## src/rtl/wallace_mac_acc.sv

```systemverilog
// Accumulates a programmed number of 32-bit unsigned multiplier products into an
// ACC_W-bit sum with a sticky overflow flag, delivered on a valid/ready handshake.
module wallace_mac_acc #(
   parameter int ACC_W = 40,
   parameter int LEN_W = 8
) (
   input  logic             clk,
   input  logic             rst_n,
   input  logic             start,
   input  logic [LEN_W-1:0] len,
   input  logic             abort,
   input  logic             prod_valid,
   input  logic [31:0]      prod,
   output logic             prod_ready,
   output logic             res_valid,
   input  logic             res_ready,
   output logic [ACC_W-1:0] result,
   output logic             ovf,
   output logic             busy
);

   typedef enum logic [1:0] {
      IDLE = 2'd0,
      ACC  = 2'd1,
      DONE = 2'd2
   } state_t;

   state_t             state_reg, state_next;
   logic [ACC_W-1:0]   acc_reg, acc_next;
   logic               ovf_reg, ovf_next;
   logic [LEN_W-1:0]   cnt_reg, cnt_next;
   logic [LEN_W-1:0]   len_reg, len_next;

   // One extra bit captures the carry-out that feeds the sticky overflow flag.
   logic [ACC_W:0]     sum_ext;
   logic               last_prod;

   assign sum_ext   = {1'b0, acc_reg} + {{(ACC_W - 31){1'b0}}, prod};
   assign last_prod = (cnt_reg == (len_reg - LEN_W'(1)));

   always_ff @(posedge clk or negedge rst_n) begin
      if (!rst_n) begin
         state_reg <= IDLE;
         acc_reg   <= '0;
         ovf_reg   <= 1'b0;
         cnt_reg   <= '0;
         len_reg   <= '0;
      end else begin
         state_reg <= state_next;
         acc_reg   <= acc_next;
         ovf_reg   <= ovf_next;
         cnt_reg   <= cnt_next;
         len_reg   <= len_next;
      end
   end

   always_comb begin
      state_next = state_reg;
      acc_next   = acc_reg;
      ovf_next   = ovf_reg;
      cnt_next   = cnt_reg;
      len_next   = len_reg;
      prod_ready = 1'b0;
      res_valid  = 1'b0;

      case (state_reg)
         IDLE: begin
            // abort outranks start so a simultaneous request is dropped
            if (start && !abort) begin
               acc_next   = '0;
               ovf_next   = 1'b0;
               cnt_next   = '0;
               len_next   = len;
               state_next = (len == '0) ? DONE : ACC;
            end
         end

         ACC: begin
            prod_ready = !abort;
            if (abort) begin
               state_next = IDLE;
            end else if (prod_valid) begin
               acc_next = sum_ext[ACC_W-1:0];
               ovf_next = ovf_reg | sum_ext[ACC_W];
               cnt_next = cnt_reg + LEN_W'(1);
               if (last_prod) begin
                  state_next = DONE;
               end
            end
         end

         DONE: begin
            res_valid = 1'b1;
            if (abort || res_ready) begin
               state_next = IDLE;
            end
         end

         default: begin
            state_next = IDLE;
         end
      endcase
   end

   // result follows the accumulator at all times; res_valid is what qualifies it
   assign result = acc_reg;
   assign ovf    = ovf_reg;
   assign busy   = (state_reg != IDLE);

endmodule
```

## config.mk

```make
export PLATFORM = asap7
export DESIGN_NAME = wallace_mac_acc
export DESIGN_NICKNAME = d
export VERILOG_FILES = /design/src/rtl/wallace_mac_acc.sv
export SDC_FILE = /design/constraint.sdc
export NUM_CORES = 1
export LEC_CHECK = 0
export ABC_CLOCK_PERIOD_IN_PS = 530
export BUFFER_PORTS_ARGS = -buffer_cell BUFx3_ASAP7_75t_R
export CAP_MARGIN = 40
export CORE_MARGIN = 1.5
export CORE_UTILIZATION = 41
export CORNER = TC
export DETAILED_ROUTE_END_ITERATION = 10
export MAX_ROUTING_LAYER = M5
export SYNTH_ARGS = -nofsm -noshare
export SYNTH_HDL_FRONTEND = slang
export SYNTH_SLANG_ARGS = --single-unit
```

## constraint.sdc

```tcl
# times in ps, capacitances in fF
create_clock -name clk -period 530 [get_ports clk]
set_input_delay 26.5 -clock clk [delete_from_list [all_inputs] [get_ports clk]]
set_output_delay 26.5 -clock clk [all_outputs]
set_load 0.5 [all_outputs]
```

## Word level (Yosys, flattened, before mapping)

Index checks and enable logic that the tools add are counted.

| cells by class | value |
|---|---|
| add/subtract/negate cells | 3 |
| eq/ne operators | 9 |
| muxes and demuxes | 21 |
| bitwise logic cells | 1 |
| reduce and logical (&&, ||, !) cells | 10 |

Operators with widths:

| operator | count |
|---|---|
| $mux W40 | 3 |
| $pmux W40 S2 | 1 |
| $add A40 B32 Y41 | 1 |
| $mux W8 | 3 |
| $pmux W8 S2 | 1 |
| $mux W2 | 6 |
| $add A8 B1 Y8 const B | 1 |
| $eq A8 B8 Y1 | 1 |
| $logic_not A8 Y1 | 1 |
| $ne A2 B2 Y1 const B | 4 |
| $reduce_and A4 Y1 | 2 |
| $sub A8 B1 Y8 const B | 1 |
| $ne A3 B3 Y1 const B | 2 |
| $pmux W2 S3 | 1 |
| $mux W1 | 5 |
| $reduce_bool A2 Y1 | 2 |
| $eq A2 B1 Y1 const B | 1 |
| $eq A2 B2 Y1 const B | 1 |
| $logic_not A2 Y1 | 1 |
| $pmux W1 S2 | 1 |
| $reduce_and A2 Y1 | 1 |
| $logic_and A1 B1 Y1 | 1 |
| $logic_not A1 Y1 | 1 |
| $logic_or A1 B1 Y1 | 1 |
| $or A1 B1 Y1 | 1 |

| storage, ports and cells | value |
|---|---|
| register bits | 59 |
| bits of input ports | 46 |
| output and inout port bits | 44 |
| word-level logic and storage cells | 49 |

## Depth between registers and ports, before layout

Gate-level depths: netlist of run 1.

| logic depth | value |
|---|---|
| word-level depth | 6 |
| depth in mapped cells | 12 |
| depth with buffers taken out | 12 |

## Worst setup path before layout of run 1

No wires, ideal clock.

| path | value |
|---|---|
| path type | reg-to-reg |
| from | reg acc_reg[0] (netlist: result[0]) |
| to | reg acc_reg[28] (netlist: result[28]) |
| library setup time | 25.4 ps |
| arrival time | 375.3 ps |
| slack | 129.3 ps |
| cell stages (with the launch flop) | 13 |
| buffers on the path | 0 |
| clock period less this slack | 400.7 ps |
| path through | DFFASRHQNx1 -> INVx1 -> AND2x2 -> FAx1 -> INVx1 -> OA211x2 -> OA31x2 -> OA21x2 -> OR3x1 -> AO211x2 -> XNOR2x2 -> OA211x2 -> AOI21x1 |

| on the way | value |
|---|---|
| cells in the longest elaborated chain, start to end | 4 |

Ends and longest elaborated chain:

| element | line | source |
|---|---|---|
| start: declaration | 29 | `logic [ACC_W-1:0] acc_reg, acc_next;` |
| start signal: assignment | 50 | `acc_reg <= acc_next;` |
| $add A40 B32 Y41 | 38 | `assign sum_ext = {1'b0, acc_reg} + {{(ACC_W - 31){1'b0}}, prod};` |
| $mux W40 | 82 | `end else if (prod_valid) begin` |
| $mux W40 | 80 | `if (abort) begin` |
| $pmux W40 S2 | 66 | `case (state_reg)` |

No other way between the ends. The select of a mux whose other input is x is not followed.
A chain may end at the register's enable or synchronous reset.

## Worst setup path in the final report of run 1

| path | value |
|---|---|
| from | reg acc_reg[0] (netlist: result[0]) |
| to | reg acc_reg[32] (netlist: result[32]) |

Same word-level chain as after synthesis.

==> flow_summary.toml, run 1 <==
[outcome]
status = "finished clean"

[worst_setup_path]
critical_path_class = "reg -> reg"
cp.required_ps = 576
crit_path_max_fanout = 6
arrival_ps = 474
crit_buf_inv = 2
crit_path_top_delay_cell = "DFFASRHQNx1"
max_stage_delay_ps = 66
crit_family = "compound AO/OA/AOI/OAI gates"
startpoint_type = "register"
path_cells = "INVx1, AND2x2, FAx1, INVx1, OA211x2, OA31x2, OA21x2, OR3x1, AO211x2, AOI21x1, AO21x1, OA21x2"
end_kind = "register"

[finish]
antennaDiodeCount = 0
drive_gt1_frac = 0.418
largest_reg_flops = 40
final_common_cell = "BUFx3"
synthToLayoutAreaGrowth_pct = 17.5
nets = 945
num-fill-cells = 1183
final_area_um2 = 107
final_cell_mix = "BUFx3 (94), INVx1 (76), AND2x2 (71)"
fin_util = 0.493

[synth]
ys_ff_latch = 59
avgSynthCellArea_um2 = 0.124
synth_flop_cell = "DFFASRHQNx1"
ys_seq_area_frac = 0.246
yosysTopAreaCellShare = 0.246
async_flop_share = 1.00
synth_area_um2 = 90.8
ys_types = 41
synthCells = 734
yosysTopAreaCell = "DFFASRHQNx1"
synthTopCellsByArea = "DFFASRHQNx1 (25%), XNOR2x2 (9.9%), AND2x2 (6.8%)"
synth_warnings = 1

[pwr]
total_power_uw = 850
power_density_mw_per_mm2 = 7970
ir_drop_v = 0.00201
p_leak_uw = 0.0856

[global_routing]
grt_usage = 0.111
overflow = 0
grt_pass1_wl_um = 3560
grt_pass1_vias = 7095
grt_max_degree = 36

[sta]
drv_slew = 0
rsz0062_at_grt = "false"
holdWs_ps = 5.39
max_freq_mhz = 2340
setup_tns_ps = 0
fin_crit_ps = 428
fin_worst_skew_ps = 4.84
hold_viol = 0
max_slew.worst_pin.slew_ps = 182
fin_crit_sh = 0.808
setup_viol = 0
relSlewSlack = 0.432

[routing]
vias_per_cell = 7.44
post-route-drc-count = 0
firstDrtPassIters = 4
vias = 7518
drt_iter0_markers = 129
ant_nets = 0
post_drt_wl_per_cell_um = 2.25
wirelength_um = 2270

[floorplanning]
start_util = 0.419
core_um2 = 217
die_area_um2 = 320
die_h_um = 17.9
die_x_um = 17.9
num_io_pins = 90
std_cell_rows = 54

[place]
portBuffers = 89
gp_congestion = 0.617
dpl.hpwl_um = 1770
place_area_um2 = 103

[clocking]
cts_tree = "built"
ctsResizeCount = 0
cts_buffers = 9
htree_levels = 3
clk_pin_slew_ps = 24
cts_buffer_depth = 2
clock_sinks = 59
insertion_delay_ps = 64
cts.root.buffer_cell = "BUFx4"

[job]
cap_violations = 0

[hold_path]
hold_class = "in -> reg"
## cells by family (layout without fill, tap and decap cells)
family | Yosys count | count (layout) | synth area share
other | 1 | 59 | 0.000482
buffers and inverters | 108 | 218 | 0.0618
adder cells (fa/ha/maj) | 9 | 9 | 0.0138
XOR/XNOR | 65 | 65 | 0.115
flip-flops | 59 | 59 | 0.246
AO/OA/AOI/OAI | 232 | 232 | 0.299
AND/OR/NAND/NOR | 260 | 260 | 0.263
## Yosys cell counts (7+ instances only)
cell / number
INVx1: 76
AND2x2: 71
AO21x1: 67
DFFASRHQNx1: 59
XNOR2x2: 56
AND3x1: 51
NAND2x1: 50
OA21x2: 32
OAI21x1: 29
OA211x2: 28
BUFx2: 21
OR3x1: 21
AOI21x1: 20
NOR2x1: 17
OR2x2: 16
AO22x1: 14
AO32x1: 11
AND4x1: 9
INVx2: 9
OR4x1: 9
MAJx2: 8
XOR2x2: 7
## cell type report
class	count	area, um2	share of cell area
Clock inverter	3	0.233	0.00219
Inverter	85	3.85	0.0361
Sequential cell	59	22.4	0.210
Clock buffer	12	1.50	0.0141
Tap cell	108	3.15	0.0295
Tie cell	59	2.58	0.0242
Multi-Input combinational cell	566	62.7	0.588
Timing Repair Buffer	118	10.2	0.0958
## metrics by stage
step / setup slack (ps) / std cells
5_1_grt: 88.0 / 1010
3_3_place_gp: 109 / 971
4_1_cts: 105 / 1010
2_1_floorplan: 129 / 792
6_report: 102 / 1010
3_5_place_dp: 104 / 972
## worst reg2reg max path, delay by kind of cell, from the launching register on
kind | cells | stage delay, ps
flip-flops | 1 | 66
buffers and inverters | 2 | 37
AO/OA/AOI/OAI | 7 | 214
adder cells (fa/ha/maj) | 1 | 28
AND/OR/NAND/NOR | 2 | 67
## path summary, 6_finish.rpt
kind                             from    endpoint  slack, ps  cells after the start
max                         result[0]  result[32]        102                     12
min                        prod_valid  result[29]          5                      3
max reg2reg                 result[0]  result[32]        102                     12
min reg2reg                       ovf         ovf         59                      1
max in group asynchronous       rst_n  len_reg[0]        441                      5
min in group asynchronous       rst_n  result[25]         16                      5
## report_power, final
group | switching, uW | internal, uW
sequential | 50.3 | 148
combinational | 262 | 281
clock | 54.8 | 54.8
total | 367 | 483
## layer usage
layer,wire length [um],up-vias,global-route usage
M7,0,-,-
M6,0,0,-
M5,88,0,0.0288
M4,163,76,0.0182
M3,1130,378,0.175
M2,891,4225,0.192
M1,-,2839,-
## timing repair
item | in CTS | in global routing
hold endpoints to repair | 39 | 0
setup buffers | 0 | 0
hold buffers | 23 | 0
(Power assumes the default switching activity.)
==> run 2: changes to the inputs <==
--- a/config.mk
+++ b/config.mk
@@ -5,7 +5,8 @@
 export SDC_FILE = /design/constraint.sdc
 export NUM_CORES = 1
 export LEC_CHECK = 0
-export ABC_CLOCK_PERIOD_IN_PS = 530
+export ABC_AREA = 1
+export ABC_CLOCK_PERIOD_IN_PS = 390
 export BUFFER_PORTS_ARGS = -buffer_cell BUFx3_ASAP7_75t_R
 export CAP_MARGIN = 40
 export CORE_MARGIN = 1.5
==> constraint.sdc (replaced) <==
# times in ps, capacitances in fF
create_clock -name clk -period 390 [get_ports clk]
set_input_delay 19.5 -clock clk [delete_from_list [all_inputs] [get_ports clk]]
set_output_delay 19.5 -clock clk [all_outputs]
set_load 0.5 [all_outputs]
==> flow_summary.toml, run 2 <==
[hold_path]
hold_class = "in -> reg"
worstHoldPathCells = 4

[synth]
synthMostInstantiatedCell = "INVx1"
synthCells = 754
ys_types = 35
synthTopCellsByArea = "DFFASRHQNx1 (26%), OAI21x1 (9.8%), NOR2x1 (8.4%)"
async_flop_share = 1.00
synth_area_um2 = 87.7
avgSynthCellArea_um2 = 0.116
ys_ff_latch = 59
synth_warnings = 1
yosysTopAreaCell = "DFFASRHQNx1"
synth_flop_cell = "DFFASRHQNx1"
yosysTopAreaCellShare = 0.255
synthTopCellsByCount = "INVx1 (124), NOR2x1 (84), NAND2x1 (83), OAI21x1 (74), AND2x2 (64)"
ys_seq_area_frac = 0.255

[place]
portBuffers = 89
gp_congestion = 0.661
dpl.hpwl_um = 1650

[worst_setup_path]
reg2reg_depth = 10
cp.required_ps = 436
end_kind = "register"
startpoint_type = "register"
crit_buf_inv = 0
endpoint = "result[33]"
crit_path_top_delay_cell = "DFFASRHQNx1"
crit_path_max_fanout = 5
reg2reg_from = "result[0]"
max_stage_delay_ps = 71
arrival_ps = 414
critical_path_class = "reg -> reg"
path_cells = "NOR2x1, FAx1, NOR3x1, OAI21x1, OAI21x1, AOI21x1, NOR2x1, OAI21x1, NAND2x1, AOI21x1"
rr_endpoint = "result[33]"
r2r_slack_ps = 23
startpoint = "result[0]"
cp_common_cell = "OAI21x1"
crit_family = "compound AO/OA/AOI/OAI gates"
cp.depth = 10

[floorplanning]
die_x_um = 17.6
core_um2 = 209
die_area_um2 = 311
start_util = 0.420
num_io_pins = 90
die_h_um = 17.6
std_cell_rows = 53

[sta]
max_freq_mhz = 2720
fin_worst_skew_ps = 4.80
setup_viol = 0
max_slew.worst_pin.slew_ps = 123
setup_tns_ps = 0
rsz0062_at_grt = "false"
fin_crit_sh = 0.942
hold_viol = 0
drv_slew = 0
fin_crit_ps = 367
relSlewSlack = 0.616

[finish]
antennaDiodeCount = 0
final_cell_mix = "INVx1 (124), BUFx3 (95), NOR2x1 (84)"
final_common_cell = "INVx1"
synthToLayoutAreaGrowth_pct = 20.0
nets = 984
largest_reg_flops = 40
drive_gt1_frac = 0.307
fin_util = 0.504

[pwr]
ir_drop_v = 0.00292
power_density_mw_per_mm2 = 13800
p_leak_uw = 0.0809

[clocking]
insertion_delay_ps = 65
clk_pin_slew_ps = 26
cts_buffer_depth = 2
cts_tree = "built"
htree_levels = 3
cts.root.buffer_cell = "BUFx4"
clock_sinks = 59
ctsResizeCount = 0
cts_buffers = 9

[global_routing]
overflow = 0
grt_pass1_vias = 6350
grt_pass1_wl_um = 3140
grt_usage = 0.103
grt_max_degree = 36

[routing]
post_drt_wl_per_cell_um = 1.89
wirelength_um = 1980
post-route-drc-count = 0
ant_nets = 0
vias = 6800
vias_per_cell = 6.49
drt_iter0_markers = 71
firstDrtPassIters = 2

[job]
cap_violations = 0

[outcome]
status = "finished clean"
run 2: changes by cell type in the layout (fill, tap and decap cells not counted), moves of 15 or more:
| cell | before | now |
|---|---|---|
| AND3x1 | 51 | 13 |
| AO21x1 | 67 | 48 |
| AOI21x1 | 20 | 57 |
| INVx1 | 76 | 124 |
| NAND2x1 | 50 | 83 |
| NOR2x1 | 17 | 84 |
| OA211x2 | 28 | 1 |
| OA21x2 | 32 | 12 |
| OAI21x1 | 29 | 74 |
| XNOR2x2 | 56 | 28 |
| XOR2x2 | 7 | 22 |
run 2: report_power, final:
part           total (uW)  internal, uW  switching, uW
clock network         144          60.4           83.4
logic                 995           440            555
registers             317           240           77.5
total                1460           740            716
run 2: metrics by stage:
stage	cell area [um2]	worst slack, ps	hold WS, ps	total power, uW	instances
final	105	22.6	4.62	1460	1048
after CTS	105	23.4	1.96	1460	1047
after global placement	101	30.1	43.6	1310	1003
after detailed placement	101	21.7	32.0	1310	1004
after floorplan	90.2	26.7	-1.66	1130	812
after global routing	105	0.811	0.564	1520	1048
run 2: timing repair:
action / CTS / global route
setup buffers: 0 / 0
hold buffers: 27 / 1
hold endpoints to repair: 34 / 1
run 2: cell families (layout without fill, tap and decap cells):
logic type,after synthesis,count (layout),share of synthesized area
other,1,59,0.000499
adder cells (fa/ha/maj),2,2,0.00382
AND/OR/NAND/NOR,280,280,0.289
buffers and inverters,138,268,0.0730
flip-flops,59,59,0.255
XOR/XNOR,51,51,0.0934
AO/OA/AOI/OAI,223,223,0.285
run 2: cell type report:
cell class	instances	area, um2
Fill cell	1260	103
Multi-Input combinational cell	556	58.9
Sequential cell	59	22.4
Timing Repair Buffer	125	10.8
Inverter	127	5.60
Tap cell	106	3.09
Tie cell	59	2.58
Clock buffer	10	1.12
Clock inverter	6	0.773
run 2: worst reg2reg max path, stage delays in order, from the launching register on:
cell and delay (ps):
DFFASRHQNx1 71, NOR2x1 26, FAx1 39, NOR3x1 42, OAI21x1 43, OAI21x1 26, AOI21x1 34, NOR2x1 20
OAI21x1 22, NAND2x1 14, AOI21x1 13
run 2: worst min path at each step:
stage               startpoint         end  slack, ps
finish                  len[2]  len_reg[2]          5
global route            len[0]  len_reg[0]        0.6
CTS                    prod[1]   result[1]          2
detailed placement       rst_n  result[25]         32
global placement        len[2]  len_reg[2]         44
floorplan                rst_n  cnt_reg[0]         -2
run 2: layer usage:
| layer | GRT usage | vias to the layer above | wire (um) |
|---|---|---|---|
| M1 | - | 2740 | - |
| M2 | 0.188 | 3690 | 830 |
| M3 | 0.150 | 296 | 912 |
| M4 | 0.0228 | 74 | 154 |
| M5 | 0.0267 | 0 | 82 |
| M6 | - | 0 | 0 |
| M7 | - | - | 0 |
==> run 3: changes to the inputs <==
--- a/config.mk
+++ b/config.mk
@@ -7,7 +7,7 @@
 export LEC_CHECK = 0
 export ABC_AREA = 1
 export ABC_CLOCK_PERIOD_IN_PS = 390
-export BUFFER_PORTS_ARGS = -buffer_cell BUFx3_ASAP7_75t_R
+export BUFFER_PORTS_ARGS = -buffer_cell BUFx2_ASAP7_75t_R
 export CAP_MARGIN = 40
 export CORE_MARGIN = 1.5
 export CORE_UTILIZATION = 41
==> flow_summary.toml, run 3 (synthesis gave the netlist of run 2 again) <==
[outcome]
status = "finished clean"

[hold_path]
hold_path_end = "result[19]"
hp-start = "prod[19]"
worstHoldPathCells = 4
hold_class = "in -> reg"

[routing]
post_drt_wl_per_cell_um = 1.91
drt_iter0_markers = 109
post-route-drc-count = 0
vias = 6794
vias_per_cell = 6.48
wirelength_um = 2010
ant_nets = 0
firstDrtPassIters = 3

[worst_setup_path]
end_kind = "register"
path_cells = "INVx2, NAND2x2, NOR2x2, NAND2x2, NAND2x2, BUFx3, INVx1, BUFx3, AO32x1, BUFx2"
rr_endpoint = "result[2]"
startpoint_type = "register"
arrival_ps = 422
max_stage_delay_ps = 73
cp_common_cell = "NAND2x2"
r2r_slack_ps = 16
crit_path_top_delay_cell = "DFFASRHQNx1"
crit_buf_inv = 5
critical_path_class = "reg -> reg"
crit_family = "buffers and inverters"
reg2reg_from = "state_reg[0]"
crit_path_max_fanout = 23
cp.required_ps = 438
reg2reg_depth = 10

[clocking]
cts_buffer_depth = 2
clock_sinks = 59
htree_levels = 3
cts.root.buffer_cell = "BUFx4"
cts_tree = "built"
cts_buffers = 9
insertion_delay_ps = 65
clk_pin_slew_ps = 26

[pwr]
p_seq_frac = 0.222
power_density_mw_per_mm2 = 13800
clock_power_share = 0.094
p_switching_uw = 716
p_sw_frac = 0.502
p_comb_frac = 0.685
power.internal_uw = 711
ir_drop_v = 0.00366
p_leak_uw = 0.0766

[sta]
setup_tns_ps = 0
relSlewSlack = 0.436
fin_crit_sh = 0.960
hold_viol = 0
setup_viol = 0
fin_worst_skew_ps = 4.78
rsz0062_at_grt = "false"
drv_slew = 0
max_slew.worst_pin.slew_ps = 180
max_freq_mhz = 2670
fin_crit_ps = 374

[floorplanning]
die_x_um = 17.6
start_util = 0.420
core_um2 = 209
std_cell_rows = 53
num_io_pins = 90
die_h_um = 17.6
die_area_um2 = 311

[finish]
final_cell_mix = "INVx1 (124), BUFx2 (115), NOR2x1 (84)"
synthToLayoutAreaGrowth_pct = 17.8
final_common_cell = "INVx1"
layout.cells.non_filler = 1048
antennaDiodeCount = 0
fin_util = 0.495
drive_gt1_frac = 0.307
nets = 984
largest_reg_flops = 40

[global_routing]
grt_pass1_vias = 6323
grt_max_degree = 37
overflow = 0
grt_usage = 0.105
grt_pass1_wl_um = 3180

[place]
place_inst = 1005
dpl.hpwl_um = 1650
gp_congestion = 0.650
portBuffers = 89

[job]
cap_violations = 0
-- run 3: cell types whose count changed in the layout (fill, tap and decap cells not counted), sizes merged --
cell,previous run,this run
INV,132,134
CKINVDC,1,0
BUF,135,134
-- run 3: area by class of cell --
class                           instances  area (um2)
Tie cell                               59        2.58
Clock buffer                            9       0.919
Timing Repair Buffer                  125        9.26
Inverter                              127        5.60
Tap cell                              106        3.09
Clock inverter                          7       0.642
Sequential cell                        59        22.4
Fill cell                            1259         105
Multi-Input combinational cell        556        58.9
-- run 3: how the worst max path moves through the flow --
stage | slack (ps) | endpoint | startpoint | cells after the start
after floorplan | 27 | result[33] | result[1] | 10
after global placement | 22 | result[1] | state_reg[0] | 10
after detailed placement | 17 | result[1] | state_reg[0] | 10
after CTS | 12 | result[2] | state_reg[1] | 9
after global routing | 0.3 | result[1] | state_reg[0] | 10
final | 16 | result[2] | state_reg[0] | 10
-- run 3: worst reg2reg max path: stages, from the launching register on --
cell and delay, ps:
DFFASRHQNx1 73, INVx2 20, NAND2x2 21, NOR2x2 21, NAND2x2 31, NAND2x2 19
BUFx3 50, INVx1 35, BUFx3 38, AO32x1 32, BUFx2 18
-- run 3: what timing repair did --
action                                  CTS  global route
setup buffers                             0             1
hold buffers                             26             0
gates resized for setup                   0             0
endpoints found under the setup margin    0             2
endpoints found under the hold margin    46             0
-- run 3: layer usage --
| layer | vias to the layer above | wire (um) | track usage |
|---|---|---|---|
| M1 | 2741 | - | - |
| M2 | 3703 | 829 | 0.190 |
| M3 | 288 | 941 | 0.156 |
| M4 | 62 | 156 | 0.0209 |
| M5 | 0 | 78 | 0.0251 |
| M6 | 0 | 0 | - |
| M7 | - | 0 | - |
-- run 3: stage by stage --
step | hold slack (ps) | setup WS, ps | total power [uW] | instance area (um2)
detailed placement | 45.8 | 17.4 | 1290 | 99.8
CTS | 4.09 | 12.3 | 1430 | 103
floorplan | -1.66 | 26.7 | 1130 | 90.2
global placement | 45.2 | 22.3 | 1290 | 99.8
finish | 6.13 | 15.5 | 1430 | 103
global route | 2.19 | 0.285 | 1500 | 103
-- run 3: power groups by stage --
stage / clock network [uW] / registers (uW) / logic, uW
final: 134 / 317 / 977
after detailed placement: 0 / 321 / 972
after global placement: 0 / 322 / 971
after global routing: 143 / 322 / 1030
after floorplan: 0 / 310 / 817
after CTS: 137 / 317 / 981
